[config.mk]
export PLATFORM = ihp-sg13g2
export DESIGN_NAME = id_ex_control
export DESIGN_NICKNAME = d
export VERILOG_FILES = /design/src/rtl/id_ex_control_pkg.sv /design/src/rtl/id_ex_control_main_decoder.sv /design/src/rtl/id_ex_control.sv
export SDC_FILE = /design/constraint.sdc
export NUM_CORES = 1
export LEC_CHECK = 0
export ABC_AREA = 1
export BUFFER_PORTS_ARGS = -buffer_cell sg13g2_buf_2
export CORE_AREA = 20 20 86 89
export CTS_BUF_LIST = sg13g2_buf_8
export DETAILED_ROUTE_END_ITERATION = 16
export DIE_AREA = 0 0 106 109
export GPL_ROUTABILITY_DRIVEN = 0
export GPL_TIMING_DRIVEN = 0
export PLACE_DENSITY_LB_ADDON = 0.25
export RECOVER_POWER = 50
export SLEW_MARGIN = 20
export SYNTH_ARGS = -nofsm -noshare
export SYNTH_HDL_FRONTEND = slang
export SYNTH_SLANG_ARGS = --single-unit
[constraint.sdc]
create_clock -name clk -period 2.4 [get_ports clk]
set_input_delay 0.12 -clock clk [delete_from_list [all_inputs] [get_ports clk]]
set_output_delay 0.12 -clock clk [all_outputs]
set_load 0.02 [all_outputs]
[src/rtl/id_ex_control_pkg.sv]
// Shared opcode/ALUOp constants and the control bundle
// carried from ID into the ID/EX register.
package id_ex_control_pkg;

    localparam logic [6:0] OP_RTYPE  = 7'b0110011;
    localparam logic [6:0] OP_LOAD   = 7'b0000011;
    localparam logic [6:0] OP_STORE  = 7'b0100011;
    localparam logic [6:0] OP_BRANCH = 7'b1100011;
    localparam logic [6:0] OP_IMM    = 7'b0010011;

    localparam logic [1:0] ALUOP_ADD   = 2'b00;
    localparam logic [1:0] ALUOP_SUB   = 2'b01;
    localparam logic [1:0] ALUOP_FUNCT = 2'b10;

    typedef struct packed {
        logic [1:0] ALUOp;
        logic       RegWrite;
        logic       MemRead;
        logic       MemWrite;
        logic       MemtoReg;
        logic       ALUSrc;
        logic       Branch;
    } ctrl_t;

    localparam ctrl_t CTRL_NOP = '0;

endpackage

[src/rtl/id_ex_control_main_decoder.sv]
// Combinational main decoder: opcode to control bundle,
// rs2-usage flag and illegal-opcode flag.
module main_decoder
    import id_ex_control_pkg::*;
(
    input  logic [6:0] opcode,
    output ctrl_t      ctrl,
    output logic       uses_rs2,
    output logic       illegal
);

    always_comb begin
        ctrl     = CTRL_NOP;
        uses_rs2 = 1'b0;
        illegal  = 1'b0;
        unique case (1'b1)
            (opcode == OP_RTYPE): begin
                ctrl.ALUOp    = ALUOP_FUNCT;
                ctrl.RegWrite = 1'b1;
                uses_rs2      = 1'b1;
            end
            (opcode == OP_LOAD): begin
                ctrl.ALUOp    = ALUOP_ADD;
                ctrl.RegWrite = 1'b1;
                ctrl.MemRead  = 1'b1;
                ctrl.MemtoReg = 1'b1;
                ctrl.ALUSrc   = 1'b1;
            end
            (opcode == OP_STORE): begin
                ctrl.ALUOp    = ALUOP_ADD;
                ctrl.MemWrite = 1'b1;
                ctrl.ALUSrc   = 1'b1;
                uses_rs2      = 1'b1;
            end
            (opcode == OP_BRANCH): begin
                ctrl.ALUOp  = ALUOP_SUB;
                ctrl.Branch = 1'b1;
                uses_rs2    = 1'b1;
            end
            (opcode == OP_IMM): begin
                ctrl.ALUOp    = ALUOP_ADD;
                ctrl.RegWrite = 1'b1;
                ctrl.ALUSrc   = 1'b1;
            end
            default: illegal = 1'b1;
        endcase
    end

endmodule

[src/rtl/id_ex_control.sv]
// ID-stage control: main decode, load-use hazard detection
// and the ID/EX control pipeline register.
module id_ex_control
    import id_ex_control_pkg::*;
#(
    parameter int REG_W     = 5,
    parameter int HAZARD_EN = 1
) (
    input  logic             clk,
    input  logic             reset,
    input  logic             instr_valid,
    input  logic [31:0]      Instruction,
    input  logic             flush,
    output logic             stall,
    output logic             illegal_instr,
    output logic             ex_valid,
    output logic [1:0]       ex_ALUOp,
    output logic [3:0]       ex_Funct,
    output logic             ex_RegWrite,
    output logic             ex_MemRead,
    output logic             ex_MemWrite,
    output logic             ex_MemtoReg,
    output logic             ex_ALUSrc,
    output logic             ex_Branch,
    output logic [REG_W-1:0] ex_rd,
    output logic [REG_W-1:0] ex_rs1,
    output logic [REG_W-1:0] ex_rs2
);

    ctrl_t            dec_ctrl;
    ctrl_t            ex_ctrl;
    logic             uses_rs2;
    logic             illegal;
    logic             haz;
    logic [REG_W-1:0] rd;
    logic [REG_W-1:0] rs1;
    logic [REG_W-1:0] rs2;
    logic [3:0]       funct;
    logic             bits_unused;

    main_decoder u_dec (
        .opcode   (Instruction[6:0]),
        .ctrl     (dec_ctrl),
        .uses_rs2 (uses_rs2),
        .illegal  (illegal)
    );

    assign rd          = REG_W'(Instruction[11:7]);
    assign rs1         = REG_W'(Instruction[19:15]);
    assign rs2         = REG_W'(Instruction[24:20]);
    assign funct       = {Instruction[30], Instruction[14:12]};
    assign bits_unused = ^{Instruction[31], Instruction[29:25]};

    // Load in EX whose destination feeds this instruction
    assign haz = (HAZARD_EN != 0) && instr_valid && ex_valid
               && ex_ctrl.MemRead && (ex_rd != '0)
               && ((ex_rd == rs1) || (uses_rs2 && (ex_rd == rs2)));

    assign stall = haz && !flush;

    always_ff @(posedge clk or posedge reset) begin
        if (reset) begin
            ex_valid      <= 1'b0;
            ex_ctrl       <= CTRL_NOP;
            ex_Funct      <= '0;
            ex_rd         <= '0;
            ex_rs1        <= '0;
            ex_rs2        <= '0;
            illegal_instr <= 1'b0;
        end else begin
            illegal_instr <= instr_valid && illegal && !flush;
            if (flush || haz || !instr_valid || illegal) begin
                ex_valid <= 1'b0;
                ex_ctrl  <= CTRL_NOP;
                ex_Funct <= '0;
                ex_rd    <= '0;
                ex_rs1   <= '0;
                ex_rs2   <= '0;
            end else begin
                ex_valid <= 1'b1;
                ex_ctrl  <= dec_ctrl;
                ex_Funct <= funct;
                ex_rd    <= rd;
                ex_rs1   <= rs1;
                ex_rs2   <= rs2;
            end
        end
    end

    assign ex_ALUOp    = ex_ctrl.ALUOp;
    assign ex_RegWrite = ex_ctrl.RegWrite;
    assign ex_MemRead  = ex_ctrl.MemRead;
    assign ex_MemWrite = ex_ctrl.MemWrite;
    assign ex_MemtoReg = ex_ctrl.MemtoReg;
    assign ex_ALUSrc   = ex_ctrl.ALUSrc;
    assign ex_Branch   = ex_ctrl.Branch;

endmodule

==> results of run 1 <==
-- flip-flops by register name, summed over array words and instances, names as in the netlist --
signal / cells
ex_RegWrite: 1
illegal_instr: 1
ex_MemRead: 1
ex_rs2: 5
ex_Funct: 4
ex_valid: 1
ex_ALUOp: 2
ex_ALUSrc: 1
ex_rs1: 5
ex_rd: 5
ex_MemWrite: 1
-- stage by stage --
step                      power, mW  worst slack [ns]  cell area (um2)
after floorplan               0.645              1.41             2140
after global placement        0.667              1.34             2680
after detailed placement      0.670              1.08             2730
after CTS                     0.927              1.10             2850
after global routing          0.947              1.00             2810
final                         0.921              1.11             2810
-- cells in the mapped netlist (all sizes together) --
cell type	count	area, um2
nand3	6	54.4
nand2	9	76.2
nor2	14	127
nor2b	23	267
a21oi	4	36.3
nor3	2	18.1
xnor2	4	58.1
o21ai	1	9.07
xor2	4	58.1
dfrbpq	27	1320
and2	1	9.07
inv	8	47.2
buf	4	61.7
-- power breakdown --
part,total [mW],internal [mW],switching (mW)
registers,0.612,0.612,0.000614
clock network,0.257,0.155,0.102
logic,0.0519,0.0303,0.0216
total,0.921,0.797,0.124
-- how the worst max path moves through the flow --
stage,startpoint,to,slack (ns)
after floorplan,ex_rd[4],ex_Funct[0],1.41
after global placement,Instruction[2],ex_rs2[3],1.34
after detailed placement,Instruction[2],ex_Funct[2],1.08
after CTS,ex_rd[1],ex_Funct[2],1.10
after global routing,ex_rd[4],ex_Funct[2],1.00
final,ex_rd[3],ex_rs2[0],1.11
-- kinds of logic (layout without fill, tap and decap cells) --
group / after synthesis / count (layout) / share of synthesized area
buf+inv: 12 / 84 / 0.0508
xor+xnor: 8 / 8 / 0.0541
simple gates: 55 / 55 / 0.257
compound gates: 5 / 5 / 0.0212
flops: 27 / 27 / 0.617
-- worst max-delay path, delay by kind of cell (launching register included) --
family / cells / cell delay (ns)
flip-flops: 1 / 0.22
XOR/XNOR: 1 / 0.11
buffers and inverters: 2 / 0.32
AND/OR/NAND/NOR: 7 / 0.50
-- area by class of cell --
cell class,instances,area [um2],area share
clock buffer,5,118,0.0419
sequential,27,1320,0.470
inverter,8,47.2,0.0168
timing repair buffer,66,544,0.194
multi-input combinational,68,713,0.254
clock inverter,1,5.44,0.00194
buffer,4,61.7,0.0219
-- per-layer routing --
| layer | wire, um | vias to the layer above | GRT usage |
|---|---|---|---|
| Metal3 | 1780 | 13 | 0.0854 |
| Metal1 | - | 497 | - |
| Metal2 | 2570 | 370 | 0.149 |
| Metal5 | 0 | - | 0 |
| Metal4 | 65 | 0 | 0 |
==> summary.md, run 1 <==
| Metric | Value |
|---|---|
| Critical Path Slowest Stage Cell | `dfrbpq_1` |
| Syn Area/Cell | `20.0 um2` |
| DRC Markers | `0` |
| Via Count | `880` |
| Worst-skew pair later-pin latency | `0.14 ns` |
| R2R Path Start | `ex_rd[3]` |
| Clock Path Buffers | `2` |
| Rows | `17` |
| CTS buffer count | `5` |
| Maximum fanout along the worst path | `8` |
| Core area | `4230 um2` |
| Hold Path Cell Cnt | `2` |
| DP HPWL | `3750 um` |
| CP cell instances | `xor2_1 > nor2_1 > nor2b_1 > nand2_1 > nand2_1 > nand2_2 > nand2_2 > buf_8 > buf_1 > nor2b_2` |
| CP endpoint kind | `flip-flop` |
| Placed Instances | `173` |
| Post-layout util | `0.666` |
| Max cap viols | `0` |
| Root buf cell | `buf_8` |
| Post-CTS setup buffers | `0` |
| Final setup skew | `0.00343 ns` |
| Pre-antenna DRT Iters | `4` |
| WP data required | `2.42 ns` |
| Number of synthesized register bits | `27` |
| Final ANT Viol Nets | `0` |
| Worst-path clk slew | `about 0.03 ns` |
| Worst Hold End | `ex_Funct[3]` |
| Total I/O pin count | `66` |
| Final setup TNS | `0 ns` |
| CTS tree | `built` |
| Hold slack | `0.124 ns` |
| Fillers | `231` |
| Critical path type | `flip-flop to flip-flop` |
| Register area share after synthesis | `0.617` |
| Leak pwr | `~100 nW` |
| ANT cells | `0` |
| Post-Syn Instances | `107` |
| Commonest cells after routing, fill and taps aside | `buf_2 (36), buf_1 (32), dfrbpq_1 (27), nor2b_2 (16)` |
| CP peak stage delay | `0.22 ns` |
| Outcome | `completed` |
| Initial DRC count | `53` |
| GRT Util Overall | `0.0568` |
| Initial antenna violation count | `0` |
| N_taps | `0` |
| CTS H-tree depth | `2` |
| RSZ-0062 raised after global routing | `no` |
| FF-to-FF End | `ex_rs2[0]` |
| Synth Cell Area | `roughly 2100 um2` |
| Routed wire length | `4410 um` |
| Commonest non-fill, non-tap cell in the layout | `buf_2` |
| Period minus WS final | `1.29 ns` |
| Worst hold start | `Instruction[30]` |
| Vias/cell | `4.92` |
| Total grt overflow | `0` |
| Power Density | `328 nW/um2` |
| Mapped Nets | `143` |
| DR WL/cell | `24.7 um` |
| First-pass GRT wire length | `6710 um` |
| DIE HEIGHT | `109 um` |
| DIE AREA | `11600 um2` |
| Hold Crit Class | `input pin to flip-flop` |
| Final setup violating endpoints | `0` |
| Worst slew pin tran | `0.251 ns` |
| Die X | `106 um` |
| Initial Utilization | `0.508` |
| CP arrival | `1.31 ns` |
| R2R Setup Slk | `1.11 ns` |
| Fmax | `777 MHz` |
| Share of cells above drive strength 1 | `0.397` |
| R2R depth | `10` |
| IO buf count | `59` |
| Post-CTS sizing | `0` |
| Fin cells | `179` |
| Layout net count | `216` |
| Vias in the first global route | `986` |
| CP startpoint kind | `flip-flop` |
| Max IR drop VDD | `about 1.8 mV` |
| Area Growth Syn to Fin | `31.1%` |
| CTS hold repair buffers | `0` |
| Final hold viol count | `0` |
| Max-fanout violation count | `0` |
| Clk sinks | `27` |
| Largest net degree at the start of global routing | `9` |
| Period utilization | `0.536` |
| Ys Warns | `1` |
| Max transition margin | `0.900` |
| Fin. max-slew vios | `0` |
| Netlist cell types | `18` |
No activity file was read; power rests on OpenSTA's default activity.
==> run 2: changes to the inputs <==
- CORE_AREA: 20 20 86 89 -> 20 20 92 95
- DIE_AREA: 0 0 106 109 -> 0 0 112 115
- clock period: 2.4 -> 1.1 ns (I/O delays scaled with it)
==> summary.md, run 2 (same netlist as run 1, synthesis figures left out) <==
| Metric | Value |
|---|---|
| Fmax | `969 MHz` |
| CTS buffer count | `5` |
| Maximum fanout along the worst path | `8` |
| Worst-path clk slew | `~0.03 ns` |
| Leak pwr | `154 nW` |
| Period minus WS final | `1.03 ns` |
| Worst-skew pair later-pin latency | `0.14 ns` |
| CP startpoint kind | `flip-flop` |
| Final hold viol count | `0` |
| End point of the critical path | `ex_rs1[0]` |
| Worst setup path startpoint | `ex_rd[1]` |
| Hold slack | `0.0587 ns` |
| IO buf count | `roughly 60` |
| Share of cells above drive strength 1 | `0.431` |
| Layout net count | `225` |
| R2R depth | `10` |
| Via Count | `928` |
| Vias in the first global route | `between 900 and 1000` |
| CP endpoint kind | `flip-flop` |
| Outcome | `completed` |
| Worst slew pin tran | `0.242 ns` |
| WP data required | `roughly 1.1 ns` |
| Initial DRC count | `52` |
| Clock Path Buffers | `2` |
| Total grt overflow | `0` |
| CP arrival | `~1.1 ns` |
| CTS hold repair buffers | `0` |
| Power Density | `between 600 and 700 nW/um2` |
| Placed Instances | `173` |
| Post-layout util | `0.573` |
| Max-fanout violation count | `0` |
| Total I/O pin count | `between 60 and 70` |
| Fillers | `between 200 and 300` |
| ANT cells | `0` |
| Total Power | `2.02 mW` |
| Hold Crit Class | `input pin to flip-flop` |
| Largest regs | `ex_rd (5), ex_rs1 (5), ex_rs2 (5)` |
| Area of the multi-input gates | `720 um2` |
| Critical path type | `flip-flop to flip-flop` |
| GRT Util Overall | `0.0517` |
| Core area | `5140 um2` |
| Vias/cell | `4.94` |
| Rows | `19` |
| Commonest cells after routing, fill and taps aside | `buf_1 (37), buf_2 (37), dfrbpq_1 (22), nor2b_2 (16), buf_8 (10)` |
| First-pass GRT wire length | `6780 um` |
| CP cell instances | `xor2_1 > nor2_1 > nor2b_1 > nand2_1 > nand2_1 > nand2_2 > nand2_2 > buf_8 > buf_8 > nor2_2` |
| Period utilization | `0.938` |
| Max transition margin | `0.903` |
| Cell depth of the worst setup path | `10` |
| Initial antenna violation count | `0` |
| FF/Latch Area | `1330 um2` |
| Clk sinks | `27` |
| Max cap viols | `0` |
| Final setup skew | `approximately 0.0022 ns` |
| FF-to-FF End | `ex_rs1[0]` |
| CP top delay family | `simple AND/OR/NAND/NOR gates` |
| Largest net degree at the start of global routing | `9` |
| Fin cells | `188` |
| R2R Path Start | `ex_rd[1]` |
| Area Growth Syn to Fin | `37.3%` |
| CP bufs+invs | `2` |
| CTS H-tree depth | `2` |
| N_taps | `0` |
| DIE AREA | `approximately 13000 um2` |
| Die X | `112 um` |
| Final ANT Viol Nets | `0` |
| Critical Path Slowest Stage Cell | `dfrbpq_2` |
| CP peak stage delay | `around 0.20 ns` |
| Hold Path Cell Cnt | `2` |
| Initial Utilization | `0.418` |
| CTS tree | `built` |
| Placement Setup Slack | `-0.185 ns` |
| Fin. max-slew vios | `0` |
| Pre-antenna DRT Iters | `3` |
| Final setup violating endpoints | `0` |
| DR WL/cell | `~25 um` |
| Root buf cell | `buf_8` |
| Max IR drop VDD | `4.44 mV` |
| Routed wire length | `4690 um` |
| Post-route setup slack | `0.0684 ns` |
| DP HPWL | `3820 um` |
| DRC Markers | `0` |
| DIE HEIGHT | `between 100 and 150 um` |
| R2R Setup Slk | `0.07 ns` |
==> run 2: cell count changes in the layout (fill, tap and decap cells not counted) <==
| cell | before | now |
|---|---|---|
| dfrbpq_2 | 0 | 5 |
| buf_8 | 7 | 10 |
| buf_2 | 36 | 37 |
| buf_1 | 32 | 37 |
| nor3_1 | 2 | 1 |
| nor3_2 | 0 | 1 |
| dfrbpq_1 | 27 | 22 |
==> run 2: layer usage <==
layer / share of wire / GRT usage / vias to the layer above / wire length, um
Metal1: - / - / 512 / -
Metal2: 0.60 / 0.145 / 414 / 2830
Metal3: 0.40 / 0.0727 / 2 / 1860
Metal4: 0.0023 / 0 / 0 / 11
Metal5: 0 / 0 / - / 0
==> run 2: worst min-delay path by stage <==
stage	start	slack, ns	endpoint
floorplan	Instruction[30]	0.15	ex_Funct[3]
global placement	Instruction[11]	0.21	ex_rd[4]
detailed placement	Instruction[11]	0.21	ex_rd[4]
CTS	Instruction[11]	0.05	ex_rd[4]
global route	Instruction[11]	0.05	ex_rd[4]
finish	Instruction[11]	0.06	ex_rd[4]
==> run 2: timing repair <==
item	4_1_cts	5_1_grt
setup buffers	2	7
endpoints found under the setup margin	16	21
gates cloned	0	0
pin swaps	0	1
gates resized for setup	8	4
==> run 2: report_power, final <==
part / switching, mW / internal (mW) / total [mW]
Sequential: 0.00135 / 1.34 / 1.34
Clock: 0.222 / 0.338 / 0.560
Combinational: 0.0491 / 0.0685 / 0.118
Total: 0.273 / 1.74 / 2.02
==> run 2: area by class of cell <==
class | count | area share
Sequential cell | 27 | 0.452
Multi-Input combinational cell | 68 | 0.245
Timing Repair Buffer | 75 | 0.224
Clock buffer | 5 | 0.0400
Buffer | 4 | 0.0209
Inverter | 8 | 0.0160
Clock inverter | 1 | 0.00185
==> run 2: through the flow <==
| stage | TNS (ns) | instance area (um2) |
|---|---|---|
| CTS | 0 | 2890 |
| finish | 0 | 2940 |
| detailed placement | -2.77 | 2730 |
| global placement | 0 | 2680 |
| global route | -0.0594 | 2940 |
| floorplan | 0 | 2140 |
==> run 3: changes to the inputs <==
- CORE_AREA: 20 20 92 95 -> 20 20 95 98
- DIE_AREA: 0 0 112 115 -> 0 0 115 118
- SYNTH_HIERARCHICAL: default -> 1
==> summary.md, run 3 <==
| Metric | Value |
|---|---|
| Total grt overflow | `0` |
| Root buf cell | `buf_8` |
| Initial antenna violation count | `0` |
| CTS tree | `built` |
| Number of synthesized register bits | `29` |
| Final setup skew | `around 0.0014 ns` |
| Die X | `115 um` |
| Synth Cell Area | `approximately 2400 um2` |
| Worst-skew pair later-pin latency | `0.16 ns` |
| Clk sinks | `29` |
| Placed Instances | `197` |
| Metal3 usage | `0.0741` |
| Most frequent cells after synthesis | `dfrbpq_1 (29), nor2b_2 (19), nand2_1 (16), nor2_1 (14)` |
| Maximum fanout along the worst path | `5` |
| Max IR drop VDD | `6.02 mV` |
| First-pass GRT wire length | `7160 um` |
| DR WL/cell | `22.7 um` |
| Via Count | `1031` |
| Period utilization | `0.965` |
| Initial DRC count | `64` |
| Netlist cell types | `18` |
| Area Growth Syn to Fin | `44.8%` |
| Mapped Nets | `166` |
| Layout net count | `254` |
| Metal2 layer usage reported by global route | `0.137` |
| CTS hold repair buffers | `0` |
| Share of cells above drive strength 1 | `0.393` |
| WP data required | `1.15 ns` |
| Syn Area/Cell | `18.2 um2` |
| Main flop type after synthesis | `dfrbpq_1` |
| CP arrival | `1.11 ns` |
| Ys Warns | `4` |
| ANT cells | `0` |
| Post-layout util | `0.642` |
| DP HPWL | `3960 um` |
| Largest regs | `ex_rd (5), ex_rs1 (5), ex_rs2 (5)` |
| Total I/O pin count | `66` |
| Clock Path Buffers | `2` |
| Busiest layer in global routing | `Metal2` |
| Initial Utilization | `0.444` |
| RSZ-0062 raised after global routing | `yes` |
| Final ANT Viol Nets | `0` |
| Leak pwr | `~150 nW` |
| Worst-path clk slew | `approximately 0.020 ns` |
| Routed wire length | `4960 um` |
| Register area share after synthesis | `0.599` |
| Max cap viols | `0` |
| DIE AREA | `13600 um2` |
| CP endpoint kind | `flip-flop` |
| GRT Util Overall | `0.0512` |
| Largest net degree at the start of global routing | `9` |
| Fin. max-slew vios | `0` |
| CTS H-tree depth | `3` |
| Core area | `5340 um2` |
| Pre-antenna DRT Iters | `4` |
| Period minus WS final | `1.06 ns` |
| Total Power | `2.47 mW` |
| Outcome | `completed` |
| DIE HEIGHT | `118 um` |
| Hold Crit Class | `input pin to flip-flop` |
| DRC Markers | `0` |
| Fmax | `942 MHz` |
| Max-fanout violation count | `0` |
| Final setup TNS | `0 ns` |
| IO buf count | `59` |
| CP startpoint kind | `flip-flop` |
| Final hold viol count | `0` |
| Rows | `19` |
| Worst slew pin tran | `0.229 ns` |
| Synth top area cells | `dfrbpq_1 (60%), nor2b_2 (10%), nand2_1 (4.9%)` |
| N_taps | `0` |
| Critical path type | `flip-flop to flip-flop` |
| Vias/cell | `between 4 and 5` |
| Final setup violating endpoints | `0` |
| Power Density | `around 700 nW/um2` |
| Post-Syn Instances | `130` |
| Grt Metal4 use | `0` |
| Fin cells | `~220` |
| Vias in the first global route | `1070` |
| Commonest cells after routing, fill and taps aside | `buf_1 (39), buf_2 (35), dfrbpq_1 (24), nor2b_2 (19), nand2_1 (16)` |
| CTS buffer count | `9` |
| Max transition margin | `0.909` |
| Most numerous cell in the Yosys netlist | `dfrbpq_1` |
| Synth top area share | `0.599` |
| Commonest non-fill, non-tap cell in the layout | `buf_1` |
| Yosys top cell by area | `dfrbpq_1` |
==> run 3: changes by cell type after synthesis, moves of 4 or more <==
cell     previous run  this run
nor2_2              7         1
inv_1               6        11
nor2b_1             7        11
nand2_1             6        16
nor2_1              7        14
xnor2_1             4         0
==> run 3: kinds of logic after synthesis <==
group,share of synthesized area
AND/OR/NAND/NOR,0.302
flip-flops,0.599
buffers and inverters,0.0666
XOR/XNOR,0.0245
AO/OA/AOI/OAI,0.00765
==> run 3: metrics by stage <==
stage	setup slack, ns	hold slack [ns]	area (um2)
finish	0.0390	0.0241	3430
global route	-0.0507	0.0225	3430
CTS	0.0392	0.0179	3260
detailed placement	-0.512	0.190	2960
global placement	-0.0919	0.190	2910
floorplan	0.116	0.114	2370
==> run 3: per-layer routing <==
layer / routed length [um] / part of all wire
Metal5: 0 / 0
Metal4: 123 / 0.025
Metal3: 1940 / 0.39
Metal2: 2900 / 0.58
==> run 3: path summary, 6_finish.rpt <==
check / cells after the start / start / slack, ns / endpoint
worst min-delay path: 2 / flush / 0.02 / illegal_instr
worst max register to register: 12 / ex_rd[3] / 0.04 / ex_rs2[4]
max in group asynchronous: 5 / reset / 0.35 / ex_rs1[2]
worst max-delay path: 12 / ex_rd[3] / 0.04 / ex_rs2[4]
min in group asynchronous: 3 / reset / 0.21 / ex_Funct[2]
worst min register to register: 5 / ex_MemRead / 0.49 / ex_ALUOp[1]
==> run 3: final cells by class <==
cell class                 count  area [um2]
multi-input combinational     82         793
buffer                         4         105
inverter                      15         107
sequential                    29        1430
timing repair buffer          77         769
clock buffer                   9         212
clock inverter                 3        16.3
fill                         278        1910
==> run 3: power breakdown <==
group          total [mW]  internal [mW]  switching, mW
sequential           1.44           1.44        0.00113
clock               0.902          0.606          0.295
combinational       0.134         0.0798         0.0540
total                2.47           2.12          0.351
==> run 3: worst max-delay path, stage by stage (launching register included) <==
cell and delay [ns]:
dfrbpq_2 0.19, buf_1 0.08, nand2_1 0.04, nand2_1 0.05, nor2_1 0.06, nand3_1 0.07, nand2_1 0.06, nand2_2 0.07
nand2_2 0.06, buf_8 0.09, buf_1 0.08, buf_1 0.08, nor2b_1 0.03
==> run 3: timing repair <==
action                                  CTS  global route
endpoints found under the setup margin   20            21
endpoints found under the hold margin     0             0
gates resized for setup                  13            11
pin swaps                                 2            11
setup buffers                             2             8
